**src/rtl/cdb_arbiter.sv**
```systemverilog
// Common data bus arbiter: grants one of four execution-unit results per cycle
// (starvation override first, then round-robin) and broadcasts it one cycle later.
module cdb_arbiter #(
    parameter int W_TAG        = 6,
    parameter int W_DATA       = 32,
    parameter int STARVE_LIMIT = 8
) (
    input  logic              clk,
    input  logic              reset,
    input  logic              int_req,
    input  logic [W_TAG-1:0]  int_tag,
    input  logic [W_DATA-1:0] int_data,
    input  logic              int_branch,
    input  logic              int_taken,
    input  logic              ls_req,
    input  logic [W_TAG-1:0]  ls_tag,
    input  logic [W_DATA-1:0] ls_data,
    input  logic              ls_branch,
    input  logic              ls_taken,
    input  logic              mult_req,
    input  logic [W_TAG-1:0]  mult_tag,
    input  logic [W_DATA-1:0] mult_data,
    input  logic              mult_branch,
    input  logic              mult_taken,
    input  logic              div_req,
    input  logic [W_TAG-1:0]  div_tag,
    input  logic [W_DATA-1:0] div_data,
    input  logic              div_branch,
    input  logic              div_taken,
    output logic              int_grant,
    output logic              ls_grant,
    output logic              mult_grant,
    output logic              div_grant,
    output logic              cdb_valid,
    output logic [W_TAG-1:0]  cdb_tag,
    output logic [W_DATA-1:0] cdb_data,
    output logic              cdb_branch,
    output logic              cdb_branch_taken
);
    localparam logic [7:0] STARVE_LIM_C = 8'(STARVE_LIMIT);
    localparam logic [7:0] WAIT_MAX_C   = 8'd255;

    logic [3:0]        req_s;
    logic [3:0]        grant_s;
    logic [3:0]        starved_s;
    logic [3:0]        branch_s;
    logic [3:0]        taken_s;
    logic [W_TAG-1:0]  tag_s  [4];
    logic [W_DATA-1:0] data_s [4];
    logic [1:0]        gnt_idx_s;
    logic              gnt_any_s;
    logic [1:0]        ptr_r;
    logic [7:0]        wait_r [4];

    assign req_s    = {div_req, mult_req, ls_req, int_req};
    assign branch_s = {div_branch, mult_branch, ls_branch, int_branch};
    assign taken_s  = {div_taken, mult_taken, ls_taken, int_taken};
    assign tag_s[0]  = int_tag;
    assign tag_s[1]  = ls_tag;
    assign tag_s[2]  = mult_tag;
    assign tag_s[3]  = div_tag;
    assign data_s[0] = int_data;
    assign data_s[1] = ls_data;
    assign data_s[2] = mult_data;
    assign data_s[3] = div_data;

    assign int_grant  = grant_s[0];
    assign ls_grant   = grant_s[1];
    assign mult_grant = grant_s[2];
    assign div_grant  = grant_s[3];

    // Grant selection: lowest starved requester, else first requester from the pointer
    always_comb begin
        logic [1:0] cand_v;
        cand_v    = 2'd0;
        starved_s = 4'b0000;
        grant_s   = 4'b0000;
        gnt_idx_s = 2'd0;
        gnt_any_s = 1'b0;
        for (int i = 0; i < 4; i++) begin
            starved_s[i] = req_s[i] && (wait_r[i] >= STARVE_LIM_C);
        end
        if (reset) begin
            gnt_any_s = 1'b0;
        end else if (|starved_s) begin
            // Scanning downward leaves the lowest starved index as the winner
            for (int i = 3; i >= 0; i--) begin
                gnt_idx_s = starved_s[i] ? 2'(i) : gnt_idx_s;
            end
            gnt_any_s = 1'b1;
        end else begin
            // Scanning the ring backwards leaves the requester closest to the pointer
            for (int k = 3; k >= 0; k--) begin
                cand_v    = ptr_r + 2'(k);
                gnt_idx_s = req_s[cand_v] ? cand_v : gnt_idx_s;
                gnt_any_s = gnt_any_s | req_s[cand_v];
            end
        end
        if (gnt_any_s) begin
            grant_s[gnt_idx_s] = 1'b1;
        end else begin
            grant_s = 4'b0000;
        end
    end

    // Round-robin pointer, per-unit wait counters and the registered broadcast
    always_ff @(posedge clk) begin
        if (reset) begin
            ptr_r            <= 2'd0;
            cdb_valid        <= 1'b0;
            cdb_tag          <= '0;
            cdb_data         <= '0;
            cdb_branch       <= 1'b0;
            cdb_branch_taken <= 1'b0;
            for (int i = 0; i < 4; i++) begin
                wait_r[i] <= 8'd0;
            end
        end else begin
            cdb_valid <= gnt_any_s;
            if (gnt_any_s) begin
                ptr_r            <= gnt_idx_s + 2'd1;
                cdb_tag          <= tag_s[gnt_idx_s];
                cdb_data         <= data_s[gnt_idx_s];
                cdb_branch       <= branch_s[gnt_idx_s];
                cdb_branch_taken <= branch_s[gnt_idx_s] & taken_s[gnt_idx_s];
            end else begin
                ptr_r <= ptr_r;
            end
            for (int i = 0; i < 4; i++) begin
                if (req_s[i] && !grant_s[i]) begin
                    wait_r[i] <= (wait_r[i] == WAIT_MAX_C) ? WAIT_MAX_C : wait_r[i] + 8'd1;
                end else begin
                    wait_r[i] <= 8'd0;
                end
            end
        end
    end
endmodule

```
**config.mk**
```make
export PLATFORM = ihp-sg13g2
export DESIGN_NAME = cdb_arbiter
export DESIGN_NICKNAME = d
export VERILOG_FILES = /design/src/rtl/cdb_arbiter.sv
export SDC_FILE = /design/constraint.sdc
export NUM_CORES = 1
export LEC_CHECK = 0
export ABC_CLOCK_PERIOD_IN_PS = 1600
export BUFFER_PORTS_ARGS = -buffer_cell sg13g2_buf_2
export CAP_MARGIN = 20
export CORE_MARGIN = 25
export CORE_UTILIZATION = 50
export CTS_CLUSTER_DIAMETER = 100
export DETAILED_ROUTE_END_ITERATION = 12
export PLACE_DENSITY = 0.82
export SYNTH_ARGS = -nofsm -noshare
export SYNTH_HDL_FRONTEND = slang
export SYNTH_SLANG_ARGS = --single-unit
```
**constraint.sdc**
```tcl
create_clock -name clk -period 1.6 [get_ports clk]
set_input_delay 0.24 -clock clk [delete_from_list [all_inputs] [get_ports clk]]
set_output_delay 0.24 -clock clk [all_outputs]
set_load 0.01 [all_outputs]
```
**ihp-sg13g2_excerpts/config.mk**
```make
# From ihp-sg13g2/config.mk (excerpt)
# A value set with ?= is a default, which the design's own settings replace.
export DONT_USE_CELLS += \
sg13g2_lgcp_1 \
sg13g2_sighold \
sg13g2_slgcp_1 \
sg13g2_dfrbp_2
export IO_PLACER_V ?= Metal2
export IO_PLACER_H ?= Metal3
export MIN_ROUTING_LAYER    ?= Metal2
export MAX_ROUTING_LAYER    ?= Metal5
```
**ihp-sg13g2_excerpts/tech.lef**
```lef
# From ihp-sg13g2/lef/sg13g2_tech.lef (excerpt)
LAYER Metal2
  TYPE ROUTING ;
  DIRECTION VERTICAL ;
  PITCH 0.48 ;
  WIDTH 0.20 ;
END Metal2
LAYER Metal3
  TYPE ROUTING ;
  DIRECTION HORIZONTAL ;
  PITCH 0.42 ;
  WIDTH 0.20 ;
END Metal3
LAYER Metal4
  TYPE ROUTING ;
  DIRECTION VERTICAL ;
  PITCH 0.48 ;
  WIDTH 0.20 ;
END Metal4
LAYER Metal5
  TYPE ROUTING ;
  DIRECTION HORIZONTAL ;
  PITCH 0.42 ;
  WIDTH 0.20 ;
END Metal5
# From ihp-sg13g2/lef/sg13g2_stdcell.lef (excerpt)
SITE CoreSite
  CLASS CORE ;
  SIZE 0.48 BY 3.78 ;
END CoreSite
```
**ihp-sg13g2_excerpts/setRC.tcl**
```tcl
# From ihp-sg13g2/setRC.tcl (excerpt)
# kohm/um and pF/um, for estimates until the routed wires are extracted.
set_layer_rc -layer Metal2 -resistance 2.53519E-03 -capacitance 1.69121E-04
set_layer_rc -layer Metal3 -resistance 1.54329E-03 -capacitance 1.82832E-04
set_layer_rc -layer Metal4 -resistance 6.31424E-04 -capacitance 1.66454E-04
set_layer_rc -layer Metal5 -resistance 6.84051E-04 -capacitance 8.57431E-05
set_wire_rc -signal -resistance 2.07259E-03 -capacitance 1.73072E-04
set_wire_rc -clock -resistance 2.48603E-03 -capacitance 1.44812E-04
```
**ihp-sg13g2_excerpts/cells.lib**
```liberty
/* Excerpt of the cell library that the flow read, with its values unchanged. It holds, for a
   selection of cell families, the type with the most total area after synthesis. It also covers
   part of the worst setup path after layout. Some of that path's arcs have their delay table, with
   only the index points near the path's slews and loads. Of an arc's conditions, only those that
   set its delay on the path are kept. Other cells, attributes and tables are omitted. */
/* ihp-sg13g2/lib/sg13g2_stdcell_typ_1p20V_25C.lib */
library (sg13g2_stdcell_typ_1p20V_25C) {
  delay_model : table_lookup;
  capacitive_load_unit (1,pf);
  leakage_power_unit : "1pW";
  time_unit : "1ns";
  voltage_unit : "1V";
  nom_temperature : 25;
  nom_voltage : 1.2;
  operating_conditions (sg13g2_stdcell_typ_1p20V_25C) {
    process : 1;
    temperature : 25;
    voltage : 1.2;
  }
  lu_table_template (TIMING_DELAY_7x7ds1) {
    variable_1 : input_net_transition;
    variable_2 : total_output_net_capacitance;
  }
  cell (sg13g2_a22oi_1) {
    area : 10.8486;
    cell_leakage_power : 138.865;
    pin (Y) {
      direction : "output";
      function : "!((A1*A2)+(B1*B2))";
    }
    pin (A1) {
      direction : "input";
      capacitance : 0.00310361;
    }
    pin (A2) {
      direction : "input";
      capacitance : 0.00309569;
    }
    pin (B1) {
      direction : "input";
      capacitance : 0.00303787;
    }
    pin (B2) {
      direction : "input";
      capacitance : 0.00301539;
    }
  }
  cell (sg13g2_and2_1) {
    area : 9.072;
    pin (X) {
      direction : "output";
      function : "(A*B)";
      timing () {
        related_pin : "B";
        timing_sense : positive_unate;
        timing_type : combinational;
        cell_rise (TIMING_DELAY_7x7ds1) {
          index_1 ("0.0186, 0.0966, 0.174");
          index_2 ("0.001, 0.0234, 0.039");
          values ( \
            "0.0708644, 0.139707, 0.183297", \
            "0.101782, 0.171414, 0.21506", \
            "0.12286, 0.19369, 0.237393" \
          );
        }
      }
    }
    pin (A) {
      direction : "input";
      capacitance : 0.00254256;
    }
    pin (B) {
      direction : "input";
      capacitance : 0.00253612;
    }
  }
  cell (sg13g2_buf_2) {
    area : 9.072;
    pin (X) {
      direction : "output";
      function : "A";
      timing () {
        related_pin : "A";
        timing_sense : positive_unate;
        timing_type : combinational;
        cell_rise (TIMING_DELAY_7x7ds1) {
          index_1 ("0.0186, 0.0966, 0.174, 0.3294");
          index_2 ("0.001, 0.0468, 0.078");
          values ( \
            "0.0560683, 0.126202, 0.169967", \
            "0.0935084, 0.164723, 0.20844", \
            "0.117733, 0.190429, 0.234213", \
            "0.152792, 0.229717, 0.272788" \
          );
        }
      }
    }
    pin (A) {
      direction : "input";
      capacitance : 0.00261926;
    }
  }
  cell (sg13g2_dfrbpq_1) {
    area : 48.9888;
    cell_leakage_power : 510.516;
    pin (Q) {
      direction : "output";
      function : "IQ";
    }
    pin (CLK) {
      direction : "input";
      capacitance : 0.00276968;
    }
    pin (D) {
      direction : "input";
      capacitance : 0.00141962;
    }
    pin (RESET_B) {
      direction : "input";
      capacitance : 0.00508666;
    }
    ff (IQ,IQN) {
      clear : "RESET_B'";
      clocked_on : "CLK";
      next_state : "D";
    }
  }
  cell (sg13g2_dfrbpq_2) {
    area : 50.8032;
    pin (Q) {
      direction : "output";
      function : "IQ";
      timing () {
        related_pin : "CLK";
        timing_sense : non_unate;
        timing_type : rising_edge;
        cell_fall (TIMING_DELAY_7x7ds1) {
          index_1 ("0.0186, 0.0966");
          index_2 ("0.001, 0.0468");
          values ( \
            "0.166796, 0.229169", \
            "0.204373, 0.266674" \
          );
        }
      }
    }
    pin (CLK) {
      direction : "input";
      capacitance : 0.00277906;
    }
    pin (D) {
      direction : "input";
      capacitance : 0.00142328;
    }
    pin (RESET_B) {
      direction : "input";
      capacitance : 0.00513072;
    }
    ff (IQ,IQN) {
      clear : "RESET_B'";
      clocked_on : "CLK";
      next_state : "D";
    }
  }
  cell (sg13g2_mux2_1) {
    area : 18.144;
    cell_leakage_power : 246.339;
    pin (X) {
      direction : "output";
      function : "(!S*A0)+(S*A1)";
    }
    pin (A0) {
      direction : "input";
      capacitance : 0.00278055;
    }
    pin (A1) {
      direction : "input";
      capacitance : 0.00288461;
    }
    pin (S) {
      direction : "input";
      capacitance : 0.00505031;
    }
  }
  cell (sg13g2_nor3_2) {
    area : 16.3296;
    pin (Y) {
      direction : "output";
      function : "!(A+B+C)";
      timing () {
        related_pin : "C";
        timing_sense : negative_unate;
        timing_type : combinational;
        cell_rise (TIMING_DELAY_7x7ds1) {
          index_1 ("0.0186, 0.0966, 0.174");
          index_2 ("0.001, 0.0468");
          values ( \
            "0.0462979, 0.253526", \
            "0.0695274, 0.282839", \
            "0.0837911, 0.313448" \
          );
        }
      }
    }
    pin (A) {
      direction : "input";
      capacitance : 0.00575969;
    }
    pin (B) {
      direction : "input";
      capacitance : 0.0057518;
    }
    pin (C) {
      direction : "input";
      capacitance : 0.00557185;
    }
  }
  cell (sg13g2_o21ai_1) {
    area : 9.072;
    cell_leakage_power : 126.64;
    pin (Y) {
      direction : "output";
      function : "!((A1+A2)*B1)";
      timing () {
        related_pin : "B1";
        timing_sense : negative_unate;
        timing_type : combinational;
        when : "(!A1 * A2)";
        cell_fall (TIMING_DELAY_7x7ds1) {
          index_1 ("0.0186, 0.0966");
          index_2 ("0.001, 0.0234, 0.039");
          values ( \
            "0.0305325, 0.125421, 0.189685", \
            "0.0513187, 0.164905, 0.230136" \
          );
        }
      }
    }
    pin (A1) {
      direction : "input";
      capacitance : 0.00337155;
    }
    pin (A2) {
      direction : "input";
      capacitance : 0.0033406;
    }
    pin (B1) {
      direction : "input";
      capacitance : 0.00320963;
    }
  }
  cell (sg13g2_or4_1) {
    area : 14.5152;
    pin (X) {
      direction : "output";
      function : "(A+B+C+D)";
      timing () {
        related_pin : "A";
        timing_sense : positive_unate;
        timing_type : combinational;
        cell_fall (TIMING_DELAY_7x7ds1) {
          index_1 ("0.0186, 0.0966, 0.174");
          index_2 ("0.001, 0.0234");
          values ( \
            "0.186325, 0.273292", \
            "0.21251, 0.299456", \
            "0.231399, 0.318971" \
          );
        }
      }
    }
    pin (A) {
      direction : "input";
      capacitance : 0.00258785;
    }
    pin (B) {
      direction : "input";
      capacitance : 0.00249715;
    }
    pin (C) {
      direction : "input";
      capacitance : 0.00246439;
    }
    pin (D) {
      direction : "input";
      capacitance : 0.00238229;
    }
  }
}
```
Use of the excerpt's cells after synthesis
{ "synth_cell_usage": {"columns": ["cell", "n", "area_um2"], "rows": [
  ["dfrbpq_1", 75, 3674.2],
  ["mux2_1", 40, 725.8],
  ["a22oi_1", 56, 607.5],
  ["o21ai_1", 56, 508.0],
  ["buf_2", 16, 145.2],
  ["and2_1", 10, 90.7],
  ["or4_1", 4, 58.1],
  ["types not in the excerpt (25)", 254, 2382.3],
  ["total", 511, 8191.7]
]} }

Worst setup path after layout, arc by arc
With extracted wires. A load is pins plus wire; the timer also models wire resistance, so a delay can differ from the table's value at that load.
{ "layout_launch": {"path_kind": "reg2out", "launch_clk_at_ns": 0.3316} }
{ "layout_arcs": {"columns": ["cell", "arc", "edge_in_out", "wire_delay_in_ns", "input_slew_ns", "output_load_pF", "cell_delay_ns"], "rows": [
  ["dfrbpq_2", "CLK -> Q", "rise -> fall", 0.0000, 0.0324, 0.0106, 0.1866],
  ["or4_1", "A -> X", "fall -> fall", 0.0001, 0.0299, 0.0047, 0.2046],
  ["o21ai_1", "A2 -> Y", "fall -> rise", 0.0000, 0.0464, 0.0089, 0.1253],
  ["buf_2", "A -> X", "rise -> rise", 0.0001, 0.1212, 0.0080, 0.1122],
  ["and2_1", "B -> X", "rise -> rise", 0.0001, 0.0322, 0.0091, 0.1010],
  ["buf_1", "A -> X", "rise -> rise", 0.0001, 0.0512, 0.0040, 0.0723],
  ["o21ai_1", "B1 -> Y", "rise -> fall", 0.0000, 0.0270, 0.0108, 0.0752],
  ["buf_8", "A -> X", "fall -> fall", 0.0001, 0.0807, 0.0246, 0.1010],
  ["buf_8", "A -> X", "fall -> fall", 0.0001, 0.0264, 0.0070, 0.0689],
  ["nor3_2", "C -> Y", "fall -> rise", 0.0001, 0.0186, 0.0116, 0.0941],
  ["buf_2", "A -> X", "rise -> rise", 0.0002, 0.1073, 0.0150, 0.1185]
]} }
{ "layout_capture": {"arrival_ns": 1.5925, "required_time_ns": 1.3600, "slack_ns": -0.2325} }

==> metrics.md <==
| Metric | Value |
|---|---|
| DIE WIDTH | `178 µm` |
| Worst-case clock buffer depth | `2` |
| Synth top area share | `0.449` |
| Final setup vio count | `59` |
| Worst Path Max Fanout | `3` |
| Total Wirelength | `25.4 mm` |
| Core area | `0.0159 mm²` |
| DRT antenna net count | `0` |
| Outcome | `complete, but fails checks` |
| Die Area | `0.0317 mm²` |
| Relative slew slack | `0.894` |
| Largest area contributor in the netlist | `dfrbpq_1` |
| Final instance area | `0.0121 mm²` |
| Worst r2r src | `wait_r[1][5]` |
| Crit path from | `wait_r[1][5]` |
| Total Routing Usage GR | `0.0993` |
| CTS tree | `built` |
| Startpoint types | `flip-flop` |
| Sequential element share of the synthesized area | `0.449` |
| IO Pins | `211` |
| CTS H-tree depth | `4` |
| Vias | `5169` |
| Final nets | `1052` |
| Reg2reg end | `cdb_data[27]` |
| Failing checks | `fanout limit, setup timing` |
| Library cells used by synthesis | `32` |
| WP data arrival | `1.59 ns` |
| Mux cell area share after synthesis | `0.0886` |
| VDD IR max | `0.00574 V` |
| Gpl congestion | `0.650` |
| # DRC | `0` |
| Clock skew | `0.00847 ns` |
| Dpl hpwl | `19.5 mm` |
| Compound-Gate Fraction of Synth Area | `0.207` |
| Max_cap viols | `0` |
| Well Taps | `0` |
| Syn-to-layout area delta | `47.6%` |
| Worst-path clk slew | `0.03 ns` |
| Area of the multi-input gates | `0.00408 mm²` |
| First-pass GRT wire length | `35.0 mm` |
| CTS root buf | `buf_4` |
| Latest clock arrival within the worst-skew pair | `0.33 ns` |
| Synth warn | `1` |
| Clock Sinks | `75` |
| Reg2reg path depth | `15` |
| Largest family of logic cells by synthesized area | `compound AO/OA/AOI/OAI gates` |
| Gate Count Post-Synth | `511` |
| Wire per inst | `28.5 µm` |
| HP Class | `in -> reg` |
| P per Cell Area | `401 mW/mm²` |
| # port buffers | `210` |
| Period Utilization, post-route | `1.15` |
| Pleak | `341 nW` |
| Die Ht | `178 µm` |
| CP Capture Type | `output port` |
| Simple-Gate Fraction of Synth Area | `0.168` |
| Hold Buf Count CTS | `0` |
| Flops & latches, synth | `75` |
| Worst-Margin Slew | `0.267 ns` |
| R2r setup slk | `-0.21 ns` |
| Post-layout minimum cycle time | `1.83 ns` |
| Initial antenna violation count | `0` |
| Ratio of cells with drive above 1 in the final layout | `0.345` |
| Initial DRC count | `341` |
| Post-Syn Area | `0.00819 mm²` |
| Total power | `4.85 mW` |
| Critical Path End | `mult_grant` |
| Area occupied by registers | `0.00369 mm²` |
| Count leader, synth | `dfrbpq_1` |
| Top_reg_cell synth | `dfrbpq_1` |
| Starting density of the core | `0.516` |
| F_max | `0.546 GHz` |
| Global route overflow | `0` |
| Vias/cell | `5.81` |
| Synth top area cells | `dfrbpq_1 45%, mux2_1 8.9%, a22oi_1 7.4%` |
| Pins over their fanout limit | `1` |
| Max Slew Vio Count | `0` |
| Unrepaired setup endpoints after global routing | `yes` |
| Final Hold Viols | `0` |
| TritonCTS Buffers | `17` |
| Cell Area, Placed | `0.0108 mm²` |
| Synth top cells by count | `75 x dfrbpq_1, 56 x a22oi_1, 56 x o21ai_1, 49 x a21oi_1, 40 x mux2_1` |
| Worst EP required | `1.36 ns` |
| Fill cell count | `644` |
| Setup CP Type | `reg -> out` |
| Number of cell rows | `33` |
| Mean Syn Cell Area | `16.0 µm²` |
| Vias in the first global route | `4941` |
| ANT cells | `0` |
| Detailed Routing Iterations Pass 1 | `5` |
| Worst setup margin | `-0.233 ns` |
| Largest net degree at the start of global routing | `17` |
| Xor-xnor portion of the synthesized cell area | `0.0195` |
-- through the flow --
| step | setup slack (ns) | utilization | setup TNS, ns | instances | hold WS (ns) |
|---|---|---|---|---|---|
| 4_1_cts | -0.214 | 0.733 | -4.85 | 872 | 0.0760 |
| 3_5_place_dp | -0.0468 | 0.684 | -0.263 | 816 | 0.291 |
| 6_report | -0.233 | 0.762 | -7.25 | 889 | 0.102 |
| 3_3_place_gp | 0.0123 | 0.684 | 0 | 816 | 0.285 |
| 5_1_grt | -0.341 | 0.762 | -13.79 | 889 | 0.0927 |
| 2_1_floorplan | 0.102 | - | 0 | 588 | 0.275 |
-- placed cells by master, fill, tap and decap left out, types with 2 or more instances in the layout --
cell type	instances
nand4_1	3
buf_4	3
a21oi_1	39
nand2b_1	4
nor3_2	3
a21o_1	7
buf_2	229
dfrbpq_1	68
and4_1	3
mux2_1	40
nor2_2	2
nand2_1	23
nor2_1	15
buf_8	33
a221oi_1	2
buf_16	5
nor2b_1	21
or2_1	25
nand2_2	8
dfrbpq_2	7
tiehi	75
and2_1	9
nand3_1	13
tielo	4
buf_1	71
inv_1	19
nor3_1	6
a21oi_2	11
nor4_1	2
xnor2_1	11
o21ai_1	56
nand3b_1	5
or4_1	4
a22oi_1	56
-- kinds of logic (layout without fill, tap and decap cells) --
family / after synthesis / count (layout)
other: 2 / 79
buffers and inverters: 60 / 361
xor gates and xnor gates: 11 / 11
and+or+nand+nor: 152 / 152
muxes: 40 / 40
DFF: 75 / 75
AOI/OAI and AO/OA: 171 / 171
-- flip-flops by register name, summed over array words and instances (netlist names) --
name	flops
cdb_data	32
wait_r	32
cdb_tag	6
ptr_r	2
cdb_branch	1
cdb_branch_taken	1
cdb_valid	1
-- timing repair --
action,in CTS,in global routing
setup buffers,36,25
pin swaps,21,27
resized for setup,18,54
setup endpoints to repair,15,65
-- metal layers --
layer,wire length [µm],vias to the layer above,global-route usage
Metal1,-,2567,-
Metal2,12800,2373,0.247
Metal3,11000,223,0.155
Metal4,1550,6,0.00648
Metal5,22,-,0
-- critical path, cell delays in order (launching register included) --
cell	delay, ns
dfrbpq_2	0.19
or4_1	0.20
o21ai_1	0.13
buf_2	0.11
and2_1	0.10
buf_1	0.07
o21ai_1	0.08
buf_8	0.10
buf_8	0.07
nor3_2	0.09
buf_2	0.12
-- worst min path at each step --
| stage | slack [ns] | startpoint | cells past startpoint | end |
|---|---|---|---|---|
| final | 0.10 | reset | 2 | cdb_branch |
| after global routing | 0.09 | reset | 2 | cdb_branch |
| after CTS | 0.08 | reset | 2 | cdb_branch |
| after detailed placement | 0.29 | cdb_branch_taken | 2 | cdb_branch_taken |
| after global placement | 0.28 | cdb_branch_taken | 2 | cdb_branch_taken |
| after floorplan | 0.28 | wait_r[2][6] | 2 | wait_r[2][6] |
-- final cells by class --
class | instances | area share
tie cells | 79 | 0.0474
multi-input cells | 374 | 0.337
clock inverters | 5 | 0.00225
flip-flops and latches | 75 | 0.305
clock buffers | 17 | 0.0324
repair buffers | 324 | 0.269
inverters | 15 | 0.00690
-- power breakdown --
part / switching, mW / internal [mW] / total [mW]
Clock: 0.496 / 0.762 / 1.26
Combinational: 0.399 / 0.475 / 0.874
Sequential: 0.0445 / 2.67 / 2.72
Total: 0.940 / 3.91 / 4.85
Power figures use the tool's default switching activity.
